`config.mk`:
```
export PLATFORM = ihp-sg13g2
export DESIGN_NAME = multicycle_ctrl
export DESIGN_NICKNAME = d
export VERILOG_FILES = /design/src/rtl/mc_ctrl_pkg.sv /design/src/rtl/mc_opdecode.sv /design/src/rtl/multicycle_ctrl.sv
export SDC_FILE = /design/constraint.sdc
export NUM_CORES = 1
export LEC_CHECK = 0
export BUFFER_PORTS_ARGS = -buffer_cell sg13g2_buf_4
export CORE_ASPECT_RATIO = 0.6
export CORE_MARGIN = 20
export CORE_UTILIZATION = 30
export DETAILED_ROUTE_END_ITERATION = 7
export GPL_TIMING_DRIVEN = 0
export HOLD_SLACK_MARGIN = 0.08
export PLACE_DENSITY = 0.46
export SYNTH_ARGS = -nofsm -noshare
export SYNTH_HDL_FRONTEND = slang
export SYNTH_SLANG_ARGS = --single-unit
```
`constraint.sdc`:
```
create_clock -name clk -period 1.65 [get_ports clk]
set_clock_uncertainty 0.2 [all_clocks]
set_input_delay 0.0825 -clock clk [delete_from_list [all_inputs] [get_ports clk]]
set_output_delay 0.0825 -clock clk [all_outputs]
set_load 0.02 [all_outputs]
```
`src/rtl/mc_ctrl_pkg.sv`:
```
// Shared types and encodings for the multicycle LEGv8-style controller.
// Holds FSM states, opcode constants, ALU control codes and ALU B-source selects.
package mc_ctrl_pkg;

    typedef enum logic [3:0] {
        StFetch,
        StDecode,
        StExecR,
        StAddr,
        StMemRd,
        StMemWr,
        StWbMem,
        StWbAlu,
        StExecMovz,
        StBranch,
        StError
    } state_t;

    typedef enum logic [2:0] {
        ClsR,
        ClsLoad,
        ClsStore,
        ClsCbz,
        ClsMovz,
        ClsIllegal
    } op_class_t;

    localparam logic [10:0] OpcAdd  = 11'b10001011000;
    localparam logic [10:0] OpcSub  = 11'b11001011000;
    localparam logic [10:0] OpcAnd  = 11'b10001010000;
    localparam logic [10:0] OpcOrr  = 11'b10101010000;
    localparam logic [10:0] OpcLdur = 11'b11111000010;
    localparam logic [10:0] OpcStur = 11'b11111000000;
    // CBZ and MOVZ are matched on their upper bits only.
    localparam logic [7:0]  OpcCbzPfx  = 8'b10110100;
    localparam logic [8:0]  OpcMovzPfx = 9'b110100101;

    localparam logic [3:0] AluAdd   = 4'b0010;
    localparam logic [3:0] AluSub   = 4'b0110;
    localparam logic [3:0] AluAnd   = 4'b0000;
    localparam logic [3:0] AluOrr   = 4'b0001;
    localparam logic [3:0] AluPassB = 4'b0111;

    localparam logic [1:0] SrcBReg  = 2'b00;
    localparam logic [1:0] SrcBFour = 2'b01;
    localparam logic [1:0] SrcBImm  = 2'b10;

endpackage

```
`src/rtl/mc_opdecode.sv`:
```
// Combinational opcode classifier: instruction class, ALU operation and illegal flag
// from the 11-bit opcode field.
module mc_opdecode
    import mc_ctrl_pkg::*;
(
    input  logic [10:0] opcode_i,
    output op_class_t   op_class_o,
    output logic [3:0]  alu_code_o,
    output logic        illegal_o
);

    always_comb begin
        op_class_o = ClsIllegal;
        alu_code_o = AluAdd;
        case (opcode_i)
            OpcAdd:  op_class_o = ClsR;
            OpcSub: begin
                op_class_o = ClsR;
                alu_code_o = AluSub;
            end
            OpcAnd: begin
                op_class_o = ClsR;
                alu_code_o = AluAnd;
            end
            OpcOrr: begin
                op_class_o = ClsR;
                alu_code_o = AluOrr;
            end
            OpcLdur: op_class_o = ClsLoad;
            OpcStur: op_class_o = ClsStore;
            default: begin
                if (opcode_i[10:3] == OpcCbzPfx) begin
                    op_class_o = ClsCbz;
                    alu_code_o = AluPassB;
                end else if (opcode_i[10:2] == OpcMovzPfx) begin
                    op_class_o = ClsMovz;
                    alu_code_o = AluPassB;
                end
            end
        endcase
    end

    assign illegal_o = (op_class_o == ClsIllegal);

endmodule

```
`src/rtl/multicycle_ctrl.sv`:
```
// Multicycle datapath controller: FETCH/DECODE/execute FSM with a memory-wait
// timeout counter and a sticky error state left only through reset.
module multicycle_ctrl
    import mc_ctrl_pkg::*;
#(
    parameter int unsigned MEM_TIMEOUT = 15
) (
    input  logic        clk,
    input  logic        reset,
    input  logic [10:0] instr,
    input  logic        zero,
    input  logic        mem_ready,
    output logic        pc_write,
    output logic        ir_write,
    output logic        mem_read,
    output logic        mem_write,
    output logic        reg_write,
    output logic        reg2loc,
    output logic        mem_to_reg,
    output logic        movz,
    output logic        pc_src,
    output logic        alu_src_a,
    output logic [1:0]  alu_src_b,
    output logic [3:0]  alu_control,
    output logic        error
);

    localparam logic [7:0] CntLast = 8'(MEM_TIMEOUT - 1);

    state_t    state_q, state_d;
    logic [7:0] cnt_q, cnt_d;
    op_class_t cls_q, cls_d;
    logic [3:0] alu_q, alu_d;
    logic       mem_wait;

    op_class_t  dec_class;
    logic [3:0] dec_alu;
    logic       dec_illegal;

    mc_opdecode u_opdecode (
        .opcode_i   (instr),
        .op_class_o (dec_class),
        .alu_code_o (dec_alu),
        .illegal_o  (dec_illegal)
    );

    always_comb begin
        state_d  = state_q;
        cls_d    = cls_q;
        alu_d    = alu_q;
        mem_wait = 1'b0;
        unique case (state_q)
            StFetch: begin
                mem_wait = 1'b1;
                if (mem_ready)               state_d = StDecode;
                else if (cnt_q == CntLast)   state_d = StError;
            end
            StDecode: begin
                // Latch the classification so later states need not re-decode instr.
                cls_d = dec_class;
                alu_d = dec_alu;
                if (dec_illegal) begin
                    state_d = StError;
                end else begin
                    case (dec_class)
                        ClsR:              state_d = StExecR;
                        ClsLoad, ClsStore: state_d = StAddr;
                        ClsCbz:            state_d = StBranch;
                        ClsMovz:           state_d = StExecMovz;
                        default:           state_d = StError;
                    endcase
                end
            end
            StExecR:    state_d = StWbAlu;
            StAddr:     state_d = (cls_q == ClsLoad) ? StMemRd : StMemWr;
            StMemRd: begin
                mem_wait = 1'b1;
                if (mem_ready)               state_d = StWbMem;
                else if (cnt_q == CntLast)   state_d = StError;
            end
            StMemWr: begin
                mem_wait = 1'b1;
                if (mem_ready)               state_d = StFetch;
                else if (cnt_q == CntLast)   state_d = StError;
            end
            StWbMem, StWbAlu, StBranch: state_d = StFetch;
            StExecMovz: state_d = StWbAlu;
            StError:    state_d = StError;
            default:    state_d = StError;
        endcase

        // Any state change counts as entry, so the counter starts at 0 in each wait state.
        if (state_d != state_q)           cnt_d = 8'd0;
        else if (mem_wait && !mem_ready)  cnt_d = cnt_q + 8'd1;
        else                              cnt_d = cnt_q;
    end

    always_ff @(posedge clk) begin
        if (reset) begin
            state_q <= StFetch;
            cnt_q   <= 8'd0;
            cls_q   <= ClsIllegal;
            alu_q   <= AluAdd;
        end else begin
            state_q <= state_d;
            cnt_q   <= cnt_d;
            cls_q   <= cls_d;
            alu_q   <= alu_d;
        end
    end

    // Outputs are forced low while reset is high, so an abandoned access strobes nothing.
    always_comb begin
        pc_write    = 1'b0;
        ir_write    = 1'b0;
        mem_read    = 1'b0;
        mem_write   = 1'b0;
        reg_write   = 1'b0;
        reg2loc     = 1'b0;
        mem_to_reg  = 1'b0;
        movz        = 1'b0;
        pc_src      = 1'b0;
        alu_src_a   = 1'b0;
        alu_src_b   = SrcBReg;
        alu_control = 4'b0000;
        error       = 1'b0;
        if (!reset) begin
            alu_control = AluAdd;
            unique case (state_q)
                StFetch: begin
                    mem_read  = 1'b1;
                    alu_src_b = SrcBFour;
                    ir_write  = mem_ready;
                    pc_write  = mem_ready;
                end
                StDecode: ;
                StExecR: begin
                    alu_src_a   = 1'b1;
                    alu_control = alu_q;
                end
                StAddr: begin
                    alu_src_a = 1'b1;
                    alu_src_b = SrcBImm;
                end
                StMemRd: mem_read = 1'b1;
                StMemWr: begin
                    mem_write = 1'b1;
                    reg2loc   = 1'b1;
                end
                StWbMem: begin
                    reg_write  = 1'b1;
                    mem_to_reg = 1'b1;
                end
                StWbAlu: begin
                    reg_write = 1'b1;
                    movz      = (cls_q == ClsMovz);
                end
                StExecMovz: begin
                    alu_src_b   = SrcBImm;
                    alu_control = AluPassB;
                    movz        = 1'b1;
                end
                StBranch: begin
                    reg2loc     = 1'b1;
                    alu_src_a   = 1'b1;
                    alu_control = AluPassB;
                    pc_src      = zero;
                    pc_write    = zero;
                end
                StError: error = 1'b1;
                default: error = 1'b1;
            endcase
        end
    end

endmodule

```
After elaboration in Yosys (flattened, before gate mapping). Cells that the tools add are included.

Bits in registers: 19. Word-level logic and storage cells: 90.

$add $sub $neg: 1. Eq/ne operators: 26. Muxes and demuxes: 41. Reduce and logical (&&, ||, !) cells: 18.

Operators by type and width (number): $eq A11 B11 Y1 const B (6); $pmux W4 S4 (2); $mux W4 (7); $pmux W4 S7 (1); $mux W1 (23); $eq A4 B3 Y1 const B (4); $reduce_or A2 Y1 (8); $reduce_or A3 Y1 (4); $reduce_or A10 Y1 (1); $eq A3 B3 Y1 const B (3); $eq A9 B9 Y1 const B (1); $pmux W3 S3 (1); $add A8 B1 Y8 const B (1); $eq A4 B2 Y1 const B (2); $eq A4 B4 Y1 const B (2); $eq A8 B4 Y1 const B (1); $eq A8 B8 Y1 const B (1); $pmux W4 S2 (1); $eq A3 B1 Y1 const B (2); $eq A3 B2 Y1 const B (2); $mux W3 (2); $eq A4 B1 Y1 const B (1); $logic_not A4 Y1 (1); $ne A4 B4 Y1 (1); 7 further kinds (8).

Logic depth before layout (Yosys ltp). Gate-level depths: netlist of run 1.

Depth in word-level cells: 11. Depth in mapped cells: 8.

Modules after synthesis. A second synthesis of run 1 with hierarchy kept.

Cell total of the unflattened synthesis: 226. Area, all modules: 3026.4 µm².

By module, submodules not included: multicycle_ctrl (times used 1, cells each 186, area an instance 2661.7 µm², sequential area each 930.8 µm²); mc_opdecode (times used 1, cells each 40, area an instance 364.7 µm², sequential area each 0.0 µm²).

Worst setup path after synthesis of run 1. OpenSTA, ideal clock, no wires.

Kind: reg2out. Start point: register state_q[2]. End point: output pc_write. Arrival time: 1.276 ns. Slack: 0.092 ns. Stages on the path, launching flop included: 7. Path buffers: 2. Path through: dfrbpq_1 > buf_2 > buf_1 > or2_1 > nor4_1 > and2_1 > or2_1.

Cells in the longest elaborated chain, start to end: 3. Elaborated cells between the ends (all ways): 4. Those cells by class: 1 x eq/ne; 2 x mux; 1 x reduce/logical.

RTL lines: start, declared (RTL line multicycle_ctrl.sv:30) `state_t state_q, state_d;`; start signal, assigned (RTL line multicycle_ctrl.sv:100) `state_q <= StFetch;`; start signal, assigned (RTL line multicycle_ctrl.sv:105) `state_q <= state_d;`; $eq A4 B4 Y1 / $logic_not A4 Y1 (equally long branches) (RTL line multicycle_ctrl.sv:129) `unique case (state_q)`; $pmux W1 S2 (*) (RTL line multicycle_ctrl.sv:129); $mux W1 (*) (RTL line multicycle_ctrl.sv:127) `if (!reset) begin`; end, declared (RTL line multicycle_ctrl.sv:13) `output logic pc_write,`.

Every way passes the cells marked *; elsewhere a longest branch is shown, timed or not.

Final worst setup path of run 1.
Start point: input instr[8]. End point: register cnt_q[4].

Cells in the longest elaborated chain, start to end: 11. Elaborated cells between the ends (all ways): 24. Those cells by class: 14 x eq/ne; 6 x mux; 4 x reduce/logical.

RTL lines: start, declared (RTL line multicycle_ctrl.sv:10) `input logic [10:0] instr,`; $eq A9 B9 Y1 (RTL line mc_opdecode.sv:35) `end else if (opcode_i[10:2] == OpcMovzPfx) begin`; $mux W1 (RTL line mc_opdecode.sv:35); $mux W3 (RTL line mc_opdecode.sv:32) `if (opcode_i[10:3] == OpcCbzPfx) begin`; $pmux W3 S3 (*) (RTL line mc_opdecode.sv:15) `case (opcode_i)`; $eq A3 B1 Y1 / $eq A3 B2 Y1 (equally long branches) (RTL line multicycle_ctrl.sv:65) `case (dec_class)`; $reduce_or A2 Y1 (RTL line multicycle_ctrl.sv:65); $pmux W4 S4 (RTL line multicycle_ctrl.sv:65); $mux W4 (*) (RTL line multicycle_ctrl.sv:62) `if (dec_illegal) begin`; $pmux W4 S7 (*) (RTL line multicycle_ctrl.sv:52) `unique case (state_q)`; $ne A4 B4 Y1 (*) (RTL line multicycle_ctrl.sv:93) `if (state_d != state_q) cnt_d = 8'd0;`; $reduce_or A2 Y1 (no source line) (*); end signal, assigned (RTL line multicycle_ctrl.sv:106) `cnt_q <= cnt_d;`; end, declared (RTL line multicycle_ctrl.sv:31) `logic [7:0] cnt_q, cnt_d;`.

Marks and branches as above. A chain may end at the register's enable or synchronous reset.

==> flow_summary.json, run 1 <==
{
  "status": "complete, no violations",
  "hold_viol_final": 0,
  "endpoint_kind": "register",
  "min_path_type": "input pin to register",
  "seqPwrFrac_pct": 37.2,
  "wirelength_um": 6950,
  "diodes": 0,
  "placed_area_um2": 3160,
  "tritoncts": "built",
  "cts.clk_slew.worst_paths_ns": 0.04,
  "synth_cell_types": 33,
  "yosysWarnings": 1,
  "crit_path_start_kind": "input pin",
  "grt_pass1_wl_um": 11100,
  "die_height_um": 112,
  "leakagePower_nw": 299,
  "rsz0062_at_grt": "yes",
  "drt-initial-drc-count": 83,
  "ys_seq_area_share_pct": 34.4,
  "slew_headroom_pct": 91.3,
  "start_util_pct": 31.6,
  "power.share.combinational_pct": 52.2,
  "antenna_found_initial": 0,
  "pre_cts_ws_ns": -0.0636,
  "p_switching_mw": 0.715,
  "clk_latency_ns": 0.19,
  "crit_type": "input pin to register",
  "power_density_nw_per_um2": 570,
  "cts_made_buffers": 5,
  "layout_commonest_cell": "buf_4",
  "design_area_um2": 3620,
  "instances_no_fill": 274,
  "arrival_ns": 1.45,
  "netlist_instances": 189,
  "first_pass_iters": 4,
  "synth_seq_cells": 18,
  "cts_sinks": 18,
  "worst_pin_slew_ns": 0.219,
  "wl_per_cell_um": 25.4,
  "dieArea_um2": 17800,
  "rows": 18,
  "die_x_um": 159,
  "port_buffers": 29,
  "critical_path_required_ns": 1.50,
  "place_hpwl_um": 5520,
  "clock_power_share_pct": 10.6,
  "vias": 1565,
  "clock_path_buffers": 2,
  "drc_errors": 0,
  "seq_area_um2": 882,
  "cts-root-buf": "buf_4",
  "report.final.slew_viol_count": 0,
  "grt_max_degree": 9,
  "path_max_fanout": 8,
  "drv_fanout": 0,
  "post-route-worst-setup-slack_ns": 0.0445,
  "syn_to_final_growth_pct": 41.5,
  "critPathSlowestCell": "dlygate4sd3_1",
  "nets": 289,
  "period_share_pct": 97.3,
  "p_int_mw": 1.35,
  "period_needed_ns": 1.61,
  "setup_violations": 0,
  "grtUsageTotal_pct": 5.45,
  "dp.cells": 243,
  "cp_cell_sequence": "dlygate4sd3_1 > buf_4 > nor2b_1 > nand3_1 > buf_4 > a221oi_1 > nand2b_1 > nand4_1 > buf_4 > nor3_1",
  "fill_cells": 512,
  "synth-main-ff-cell": "dfrbpq_1",
  "tapCellCount": 0,
  "fin_tns_setup_ns": 0,
  "grt_overflow": 0,
  "syn_area_per_cell_um2": 13.5,
  "synth_area_um2": 2560,
  "routed_via_density": 5.71,
  "drive_above_1_share_pct": 23.4,
  "num_io_pins": 32,
  "place.gp.congestion": 0.548,
  "whs_ns": 0.0910,
  "grt_pass1_vias": 1733,
  "switching_share_pct": 34.6,
  "crit_top_cell": "buf_4",
  "max_clock_freq_mhz": 623,
  "final_cell_mix": "buf_4, nor2_1, dfrbpq_1, tiehi, buf_1",
  "ant_nets": 0,
  "crit_path_max_incr_delay_ns": 0.36,
  "h-tree-depth": 2,
  "drv_cap": 0,
  "coreArea_um2": 8100,
  "irDropWorstVdd_mv": 13.5,
  "multi_input_area_um2": 1550
}
==> through the flow <==
stage               util [%]  power, mW
floorplan                  -       1.34
global placement        38.3       1.61
detailed placement      39.0       1.65
CTS                     42.6       1.92
global route            44.7       2.21
finish                  44.7       2.07
==> per-layer routing <==
metal | track usage [%] | wire, µm
Metal5 | 0 | 0
Metal4 | 0 | 72
Metal3 | 10.4 | 3620
Metal2 | 11.4 | 3250
==> timing repair <==
action                                  in CTS  in global routing
pin swaps                                    3                 13
gates resized for setup                      5                 14
hold buffers                                 9                  0
hold endpoints to repair                     6                  0
endpoints found under the setup margin      11                 15
setup buffers                                5                 10
==> critical path: cells and delay by family <==
kind	cells	cell delay, ns
simple gates	5	0.55
buf+inv	4	0.70
compound gates	1	0.13
==> worst paths after layout <==
path / slack (ns) / depth (start not counted) / from / endpoint
setup / recovery: 0.04 / 10 / instr[8] / cnt_q[4]
hold / removal: 0.09 / 5 / instr[9] / cls_q[2]
setup reg to reg: 0.07 / 9 / state_q[3] / cnt_q[4]
hold reg to reg: 0.12 / 2 / alu_q[2] / alu_q[2]
==> cell usage after synthesis, types with 2 or more instances <==
master    instances  share of area [%]
nand2b_1         10                3.5
nor2b_1          13                4.6
inv_1             6                1.3
nor4_1            8                3.4
or2_1             5                1.8
buf_2             2               0.71
dfrbpq_1         18                 34
xor2_1            6                3.4
a21oi_1          16                5.7
and2_1            2               0.71
o21ai_1          10                3.5
buf_1             5                1.4
xnor2_1           3                1.7
nand4_1           2               0.85
nor4_2            2                1.7
nor2_1           19                5.4
nand2_1          12                3.4
or3_1             2               0.99
nor3_2            2                1.3
or4_1             3                1.7
buf_4             2                1.1
nand2b_2          2                1.1
nor2b_2           2               0.99
nand3_1           8                2.8
a221oi_1          5                2.8
nor3_1           17                6.0
==> cell type report <==
cell class | count | share of cell area (%)
buffer | 10 | 3.41
sequential | 18 | 24.3
timing repair buffer | 61 | 22.3
tie | 19 | 3.81
clock inverter | 2 | 0.301
multi-input combinational | 153 | 42.9
inverter | 6 | 0.952
clock buffer | 5 | 2.00
==> flip-flops by register name (all words and copies together), names as in the netlist <==
| signal | flops |
|---|---|
| cls_q | 3 |
| cnt_q | 8 |
| alu_q | 3 |
| state_q | 4 |
==> kinds of logic (layout without fill, tap and decap cells) <==
| group | Yosys count | count (layout) | synth area share [%] |
|---|---|---|---|
| buf+inv | 16 | 84 | 5.46 |
| other cells | 2 | 19 | 0.567 |
| simple gates | 113 | 113 | 42.4 |
| xor+xnor | 9 | 9 | 5.10 |
| compound gates | 31 | 31 | 12.0 |
| flops | 18 | 18 | 34.4 |
==> power by group through the flow <==
stage | Combinational, mW | Clock, mW | Sequential [mW]
after floorplan | 0.582 | 0 | 0.760
after detailed placement | 0.870 | 0 | 0.776
after CTS | 0.930 | 0.226 | 0.769
final | 1.08 | 0.218 | 0.769
after global routing | 1.19 | 0.243 | 0.776
after global placement | 0.841 | 0 | 0.773
Note: power is estimated with default switching activity, not from simulation.
==> run 2: changes to the inputs <==
CORE_ASPECT_RATIO = not set   (was 0.6)
CORE_UTILIZATION = 56   (was 30)
GPL_ROUTABILITY_DRIVEN = 0   (was not set)
PLACE_DENSITY = 0.79   (was 0.46)
==> run 2 against run 1 <==
Net effect:
- register-to-register slack worse by 0.05 ns
- sequential power rose by 1%
- combinational power about the same
- die area shrank 35%
- flip-flop and latch count unchanged
- global-route usage up 3.5 points
- critical path depth down 3
- clock-buffer cell count is the same
- final cell count increased by 2.9%
- core utilization grew 43 points
- setup slack worse by 0.023 ns
- highest routed layer is now Metal5
==> flow_summary.json, run 2 (synthesis gave the netlist of run 1 again) <==
{
  "crit_path_start_kind": "register",
  "nets": 297,
  "fill_cells": 151,
  "syn_to_final_growth_pct": 47.8,
  "diodes": 0,
  "critical_path_required_ns": 1.53,
  "post-route-worst-setup-slack_ns": 0.0218,
  "power.share.combinational_pct": 53.5,
  "dp.cells": 243,
  "hold_viol_final": 0,
  "layout_commonest_cell": "buf_4",
  "antenna_found_initial": 0,
  "regMostFlops": "cnt_q",
  "arrival_ns": 1.51,
  "start_util_pct": 59.3,
  "routed_via_density": 6.64,
  "critical_path.top_delay_family": "simple AND/OR/NAND/NOR gates",
  "clk_latency_ns": 0.20,
  "num_io_pins": 32,
  "instances_no_fill": 282,
  "top_regs": "cnt_q x8, state_q x4",
  "irDropWorstVdd_mv": 5.88,
  "cts_made_buffers": 5,
  "switching_share_pct": 37.2,
  "period_share_pct": 98.7,
  "endpoint_kind": "register",
  "p_switching_mw": 0.759,
  "grt_pass1_wl_um": 10900,
  "worst-path-buf-inv": 1,
  "leakagePower_nw": 66.1,
  "p_total_mw": 2.04,
  "largest_reg_flops": 8,
  "drt-initial-drc-count": 233,
  "grtUsageTotal_pct": 8.95,
  "port_buffers": 29,
  "p_int_mw": 1.28,
  "grt_pass1_vias": 1695,
  "drv_cap": 0,
  "setup_violations": 0,
  "report.final.slew_viol_count": 0,
  "clock_path_buffers": 2,
  "design_area_um2": 3780,
  "path_max_fanout": 8,
  "cts.clk_slew.worst_paths_ns": 0.06,
  "slew_headroom_pct": 90.0,
  "crit_type": "register to register",
  "critPathSlowestCell": "or4_1",
  "first_pass_iters": 5,
  "rows": 17,
  "whs_ns": 0.108,
  "drv_fanout": 0,
  "final_cell_mix": "buf_4, buf_1, nor2_1, tiehi, dfrbpq_1",
  "die_height_um": 108,
  "pre_cts_ws_ns": -0.0684,
  "cts-root-buf": "buf_2",
  "wl_per_cell_um": 26.1,
  "worst_pin_slew_ns": 0.250,
  "max_clock_freq_mhz": 614,
  "ant_nets": 0,
  "power_density_nw_per_um2": 539,
  "die_x_um": 108,
  "placed_area_um2": 3160,
  "seqPwrFrac_pct": 38.1,
  "tritoncts": "built",
  "drive_above_1_share_pct": 25.9,
  "coreArea_um2": 4320,
  "cts_sinks": 18,
  "grt_overflow": 0,
  "wirelength_um": 7360,
  "rsz0062_at_grt": "yes",
  "crit_path_max_incr_delay_ns": 0.28,
  "drc_errors": 0,
  "status": "complete, no violations",
  "h-tree-depth": 2,
  "cp_cell_sequence": "nand3_1 > or4_1 > a221oi_1 > nor4_2 > nand4_1 > buf_4 > nor3_1",
  "place_hpwl_um": 4680,
  "dieArea_um2": 11600,
  "clock_power_share_pct": 8.4,
  "period_needed_ns": 1.63,
  "tapCellCount": 0,
  "min_path_type": "input pin to register",
  "grt_max_degree": 9,
  "regToRegSetupSlack_ns": 0.02,
  "vias": 1873
}
run 2: changes by cell type in the layout (fill, tap and decap cells not counted), moves of 4 or more:
cell,before,now
nor3_1,16,8
buf_4,41,33
buf_1,17,21
dlygate4sd3_1,8,16
buf_2,5,9
nor3_2,3,11
run 2: layer usage:
metal / wire (µm) / track usage (%)
Metal5: 84 / 0
Metal4: 966 / 2.17
Metal3: 2910 / 11.5
Metal2: 3400 / 24.1
run 2: final cells by class:
class / count / area (µm²) / share of cell area [%]
buffer: 9 / 99.8 / 2.64
clock buffer: 5 / 45.4 / 1.20
clock inverter: 2 / 10.9 / 0.288
inverter: 6 / 34.5 / 0.911
multi-input combinational: 153 / 1630 / 43.2
sequential: 18 / 884 / 23.3
tie: 19 / 138 / 3.64
timing repair buffer: 70 / 938 / 24.8
run 2: stage by stage:
| stage | setup TNS, ns | utilization [%] |
|---|---|---|
| floorplan | 0 | - |
| global placement | 0 | 71.9 |
| detailed placement | -0.371 | 73.2 |
| CTS | 0 | 82.7 |
| global route | -0.470 | 87.6 |
| finish | 0 | 87.6 |
run 2: power groups by stage:
stage | clock network [mW] | registers [mW] | logic (mW)
2_1_floorplan | 0 | 0.760 | 0.582
3_3_place_gp | 0 | 0.772 | 0.800
3_5_place_dp | 0 | 0.774 | 0.838
4_1_cts | 0.173 | 0.764 | 0.939
5_1_grt | 0.193 | 0.782 | 1.17
6_report | 0.172 | 0.777 | 1.09
run 2: worst min-delay path: cells and delay by family:
kind | cells | cell delay, ns
buf+inv | 1 | 0.08
simple gates | 2 | 0.17
compound gates | 2 | 0.15
run 2: repair_timing:
action / in CTS / in global routing
setup endpoints to repair: 11 / 14
pin swaps: 4 / 17
hold endpoints to repair: 7 / 0
gates cloned: 0 / 0
setup buffers: 2 / 15
gates resized for setup: 6 / 27
hold buffers: 19 / 0
run 2: path summary, 6_finish.rpt:
kind	startpoint	end	cells past startpoint
setup reg to reg	cnt_q[1]	cnt_q[3]	7
hold reg to reg	alu_q[2]	alu_q[2]	2
setup / recovery	cnt_q[1]	cnt_q[3]	7
hold / removal	instr[6]	cls_q[1]	5
